$ cat config.mk
export PLATFORM = ihp-sg13g2
export DESIGN_NAME = mpmc11_rd_burst_collect
export DESIGN_NICKNAME = d
export VERILOG_FILES = /design/src/rtl/mpmc11_rd_burst_collect.sv
export SDC_FILE = /design/constraint.sdc
export NUM_CORES = 2
export LEC_CHECK = 0
export ABC_AREA = 1
export BUFFER_PORTS_ARGS = -buffer_cell sg13g2_buf_2
export CORE_MARGIN = 20
export CORE_UTILIZATION = 63
export DETAILED_ROUTE_END_ITERATION = 7
export GPL_TIMING_DRIVEN = 0
export PLACE_DENSITY = 0.95
export SETUP_SLACK_MARGIN = 0.5
export SLEW_MARGIN = 20
export SYNTH_ARGS = -nofsm -noshare
export SYNTH_HDL_FRONTEND = slang
export SYNTH_SLANG_ARGS = --single-unit
export TNS_END_PERCENT = 5
$ cat constraint.sdc
create_clock -name clk -period 3.68 [get_ports clk]
set_input_delay 0.736 -clock clk [delete_from_list [all_inputs] [get_ports clk]]
set_output_delay 0.736 -clock clk [all_outputs]
set_load 0.01 [all_outputs]
$ cat src/rtl/mpmc11_rd_burst_collect.sv
// Read-return burst collector: assembles one burst of read beats into a line and hands it off.
// Optional critical-word-first slot placement when MPMC11_RBC_CRIT_WORD_EN is defined.
module mpmc11_rd_burst_collect #(
  parameter int unsigned DW        = 128,
  parameter int unsigned MAX_BEATS = 4,
  parameter int unsigned TW        = 4
) (
  input  logic                          clk,
  input  logic                          rst_n,
  input  logic                          start,
  input  logic [7:0]                    burst_len,
  input  logic [TW-1:0]                 tag_i,
  input  logic [$clog2(MAX_BEATS)-1:0]  crit_beat,
  input  logic                          rd_valid,
  input  logic [DW-1:0]                 rd_data,
  output logic                          idle,
  output logic                          out_valid,
  input  logic                          out_ready,
  output logic [DW*MAX_BEATS-1:0]       out_data,
  output logic [TW-1:0]                 out_tag,
  output logic [7:0]                    out_beats,
  output logic                          err_stray,
  output logic                          err_clamp
);

  localparam int unsigned CW     = $clog2(MAX_BEATS);
  localparam int unsigned LW     = DW * MAX_BEATS;
  localparam logic [7:0]  MaxLen = 8'(MAX_BEATS - 1);

  typedef enum logic [1:0] {StIdle, StCollect, StHold} state_e;

  state_e        state_q;
  logic [7:0]    len_q, cnt_q;
  logic [TW-1:0] tag_q;
  logic [LW-1:0] line_q, line_wr;
  logic [7:0]    len_eff;
  logic [CW-1:0] idx;
  logic          beat_fire, line_done, out_free, load;

  assign len_eff   = (burst_len > MaxLen) ? MaxLen : burst_len;
  assign idle      = (state_q == StIdle);
  assign beat_fire = (state_q == StCollect) && rd_valid;
  assign line_done = beat_fire && (cnt_q == len_q);
  assign out_free  = !out_valid || out_ready;
  // A finished line moves to the output register either on its last beat or from HOLD.
  assign load      = out_free && (line_done || (state_q == StHold));

`ifdef MPMC11_RBC_CRIT_WORD_EN
  logic [7:0] crit_q, crit_mod, idx_sum, idx_full;
  logic       unused_idx;

  assign crit_mod = 8'(crit_beat) % (len_eff + 8'd1);
  assign idx_sum  = crit_q + cnt_q;
  // crit_q and cnt_q are both <= len_q, so a single subtraction performs the modulo.
  assign idx_full = (idx_sum > len_q) ? (idx_sum - len_q - 8'd1) : idx_sum;
  assign idx      = idx_full[CW-1:0];
  assign unused_idx = ^idx_full[7:CW];
`else
  logic unused_crit;

  assign idx         = cnt_q[CW-1:0];
  assign unused_crit = ^crit_beat;
`endif

  // Line contents including the beat arriving this cycle, so completion can forward it.
  always_comb begin
    line_wr = line_q;
    if (beat_fire) line_wr[idx*DW +: DW] = rd_data;
  end

  always_ff @(posedge clk) begin
    if (!rst_n) begin
      state_q   <= StIdle;
      len_q     <= '0;
      cnt_q     <= '0;
      tag_q     <= '0;
      line_q    <= '0;
      out_valid <= 1'b0;
      out_data  <= '0;
      out_tag   <= '0;
      out_beats <= '0;
      err_stray <= 1'b0;
      err_clamp <= 1'b0;
`ifdef MPMC11_RBC_CRIT_WORD_EN
      crit_q    <= '0;
`endif
    end else begin
      err_stray <= rd_valid && (state_q != StCollect);
      err_clamp <= 1'b0;

      if (out_valid && out_ready) out_valid <= 1'b0;
      if (load) begin
        out_valid <= 1'b1;
        out_data  <= line_wr;
        out_tag   <= tag_q;
        out_beats <= len_q + 8'd1;
      end

      unique case (state_q)
        StIdle: begin
          if (start) begin
            state_q   <= StCollect;
            len_q     <= len_eff;
            tag_q     <= tag_i;
            cnt_q     <= '0;
            line_q    <= '0;
            err_clamp <= (burst_len > MaxLen);
`ifdef MPMC11_RBC_CRIT_WORD_EN
            crit_q    <= crit_mod;
`endif
          end
        end
        StCollect: begin
          if (beat_fire) begin
            line_q <= line_wr;
            if (line_done) begin
              state_q <= load ? StIdle : StHold;
            end else begin
              cnt_q <= cnt_q + 8'd1;
            end
          end
        end
        StHold: begin
          if (load) state_q <= StIdle;
        end
        default: state_q <= StIdle;
      endcase
    end
  end

endmodule
==> impl_metrics.tcl <==
set metrics [dict create \
    status "finished, violations left" \
    failed_checks "max-fanout violations" \
    drive_above_1_share_pct 22.05 \
    crit_cells 12 \
    tap_cells 0 \
    post_drt_wl_per_cell_um 35.02 \
    period_needed_ns 2.203 \
    ys_seq_elements 1051 \
    critical_path_class "input port to register" \
    ys_seq_area_share_pct 50.70 \
    path_buf_inv 8 \
    postRouteAntennaNets 0 \
    p_leak_nw 3125 \
    path_cells "buf_2 -> inv_1 -> nor3_1 -> buf_1 -> nor2_1 -> buf_2 -> buf_4 -> buf_1 -> buf_1 -> buf_1 -> nand2_1 -> a21oi_1" \
    worstPathArrival_ns 2.48 \
    dr_wl_metal3_mm 125.1 \
    maxCapViolCount 0 \
    whs_path_depth 1 \
    wl_metal4_mm 42.50 \
    coreArea_mm2 0.1593 \
    ctsHtreeMaxLevel 5 \
    die_area_mm2 0.1949 \
    clock-sinks 1051 \
    rsz0062_at_grt "no" \
    yosys_warnings 1 \
    fin_total_pwr_w 0.03012 \
    drv_fanout 1 \
    cts_made_buffers 181 \
    drc 0 \
    final-hold-violation-count 0 \
    dp_hpwl_mm 221.2 \
    grt_usage_pct 19.89 \
    max_freq_mhz 454.0 \
    drv_slew 0 \
    grt_pass1_vias 53890 \
    n_fill_cell 5527 \
    synth_area_leaders "dfrbpq_1, nand2_1, nor2_2" \
    antenna_found_initial 1 \
    die_h_um 441.5 \
    fin_skew_ns 0.03728 \
    clk_pin_slew_ns 0.02 \
    worstPathMaxFanout 8 \
    postSynthAreaPerCell_um2 15.66 \
    synth_area_leader_cell "dfrbpq_1" \
    synth.distinct_cells 27 \
    end_kind "register" \
    syn_area_mm2 0.1016 \
    yosysTopAreaCellShare_pct 50.70 \
    dr.pass1.iters 5 \
    critPathMaxStageDelay_ns 0.41 \
    seq_area_mm2 0.05149 \
    finalSetupViolCount 0 \
    rows 105 \
    cp_slowest_cell "buf_1" \
    cts_setup_buffers 0 \
    clock_latency_ns 0.43 \
    grt_pass1_wl_mm 445.3 \
    routed_wl_mm 310.4 \
    cts.path.max_buffers 4 \
    wl_metal2_mm 139.6 \
    num_vias 57240 \
    fin_nets 9006 \
    hold_path.class "register to register" \
    ctsHoldBuffers 0 \
    netlist_instances 6486 \
    ctsResizeCount 0 \
    gr-total-overflow 0 \
    clockRootBuffer "buf_16" \
    cts_tree "done" \
    powerDensity_mw_per_mm2 236.9 \
    critPathTopFamily "buffers and inverters" \
    critPathRequiredTime_ns 3.96 \
    ir_drop_mv 5.919 \
    io_pins 675 \
    grt_max_degree 17 \
    io_buffers 667 \
    reg2regPathDepth 9 \
    crit_top_cell "buf_1" \
    tightestPinTransition_ns 0.6122 \
    multi_input_area_mm2 0.04093 \
    gp_congestion 0.5937 \
    max_slew_margin_pct 75.58 \
    area_growth_pct 25.16 \
    cp-start-kind "input port" \
    drtIter0Drc 5980 \
    die_w_um 441.5 \
    min_period_over_period_pct 59.85 \
    start_util_pct 63.76 \
    avgViaCountPerCell 6.458 \
    finalSetupTns_ns 0 \
]
## cells in the final DEF (no fill, tap or decap), types with 135 or more instances in the layout
cell      synthesis  final
nand2b_1        514    514
o21ai_1         135    135
buf_1           225    695
inv_1           144    144
buf_16           52    238
dfrbpq_1       1051   1051
nand2_1        1179   1179
buf_2           110    777
nor2_1          681    681
nand3_1         525    525
nor2_2          762    762
a21oi_1         909    909
tiehi             1   1051
## Yosys cell counts
library cell / count
xnor2_1: 1
nor3_1: 6
xor2_1: 3
tielo: 1
nor2b_1: 3
buf_4: 82
buf_16: 52
tiehi: 1
inv_2: 1
dfrbpq_1: 1051
and2_1: 2
nor2_1: 681
or4_1: 1
buf_2: 110
a21oi_1: 909
o21ai_1: 135
inv_1: 144
buf_8: 90
nor2_2: 762
inv_4: 2
buf_1: 225
nand3_1: 525
nand2b_1: 514
nand2_1: 1179
nor4_1: 1
and3_1: 3
nand2_2: 2
## per-stage QoR
step	util (%)	hold slack, ns	instances	cell area, um2	setup WS [ns]
4_1_cts	79.79	0.2849	8861	127100	1.571
3_5_place_dp	74.50	0.2779	8675	118600	1.134
3_3_place_gp	72.36	0.2734	8206	115200	1.293
5_1_grt	79.80	0.2940	8863	127100	1.476
6_report	79.81	0.2864	8864	127100	1.477
2_1_floorplan	-	0.2697	7539	109200	1.905
## sequential cells by signal, indices dropped and copies added (netlist names)
name	count
line_q	512
out_data	512
cnt_q	8
out_beats	4
out_tag	4
tag_q	4
len_q	2
state_q	2
err_clamp	1
err_stray	1
out_valid	1
## logic make-up (layout without fill, tap and decap cells)
group           Yosys count  after routing  share of synthesized area (%)
flops                  1051           1051                          50.70
simple gates           3679           3679                          30.93
compound gates         1044           1044                          9.326
other cells               2           1057                        0.01429
xor+xnor                  4              4                        0.05717
buf+inv                 706           2029                          8.976
## cell type report
| class | instances | share of cell area, % |
|---|---|---|
| plain buffers | 559 | 6.532 |
| clock buffers | 186 | 6.638 |
| diodes | 2 | 0.008565 |
| flip-flops and latches | 1051 | 40.51 |
| multi-input cells | 4727 | 32.21 |
| tie cells | 1055 | 6.024 |
| inverters | 147 | 0.6395 |
| repair buffers | 1137 | 7.444 |
## power by group
group	internal, W	switching, W	total [W]
clock	0.00736	0.00379	0.0111
combinational	0.000986	0.00182	0.00280
sequential	0.0160	0.000175	0.0162
total	0.0243	0.00578	0.0301
## final timing paths
| kind | startpoint | to | slack [ns] |
|---|---|---|---|
| max | start | line_q[488] | 1.48 |
| min | out_beats[7] | out_beats[7] | 0.29 |
| max reg2reg | out_valid | out_data[328] | 1.62 |
| min reg2reg | out_beats[7] | out_beats[7] | 0.29 |
## routing by layer
| layer | track usage, % | share of wire [%] |
|---|---|---|
| Metal2 | 47.75 | 45 |
| Metal3 | 28.85 | 40 |
| Metal4 | 4.689 | 14 |
| Metal5 | 0.5331 | 1.0 |
Note: power is estimated with default switching activity, not from simulation.
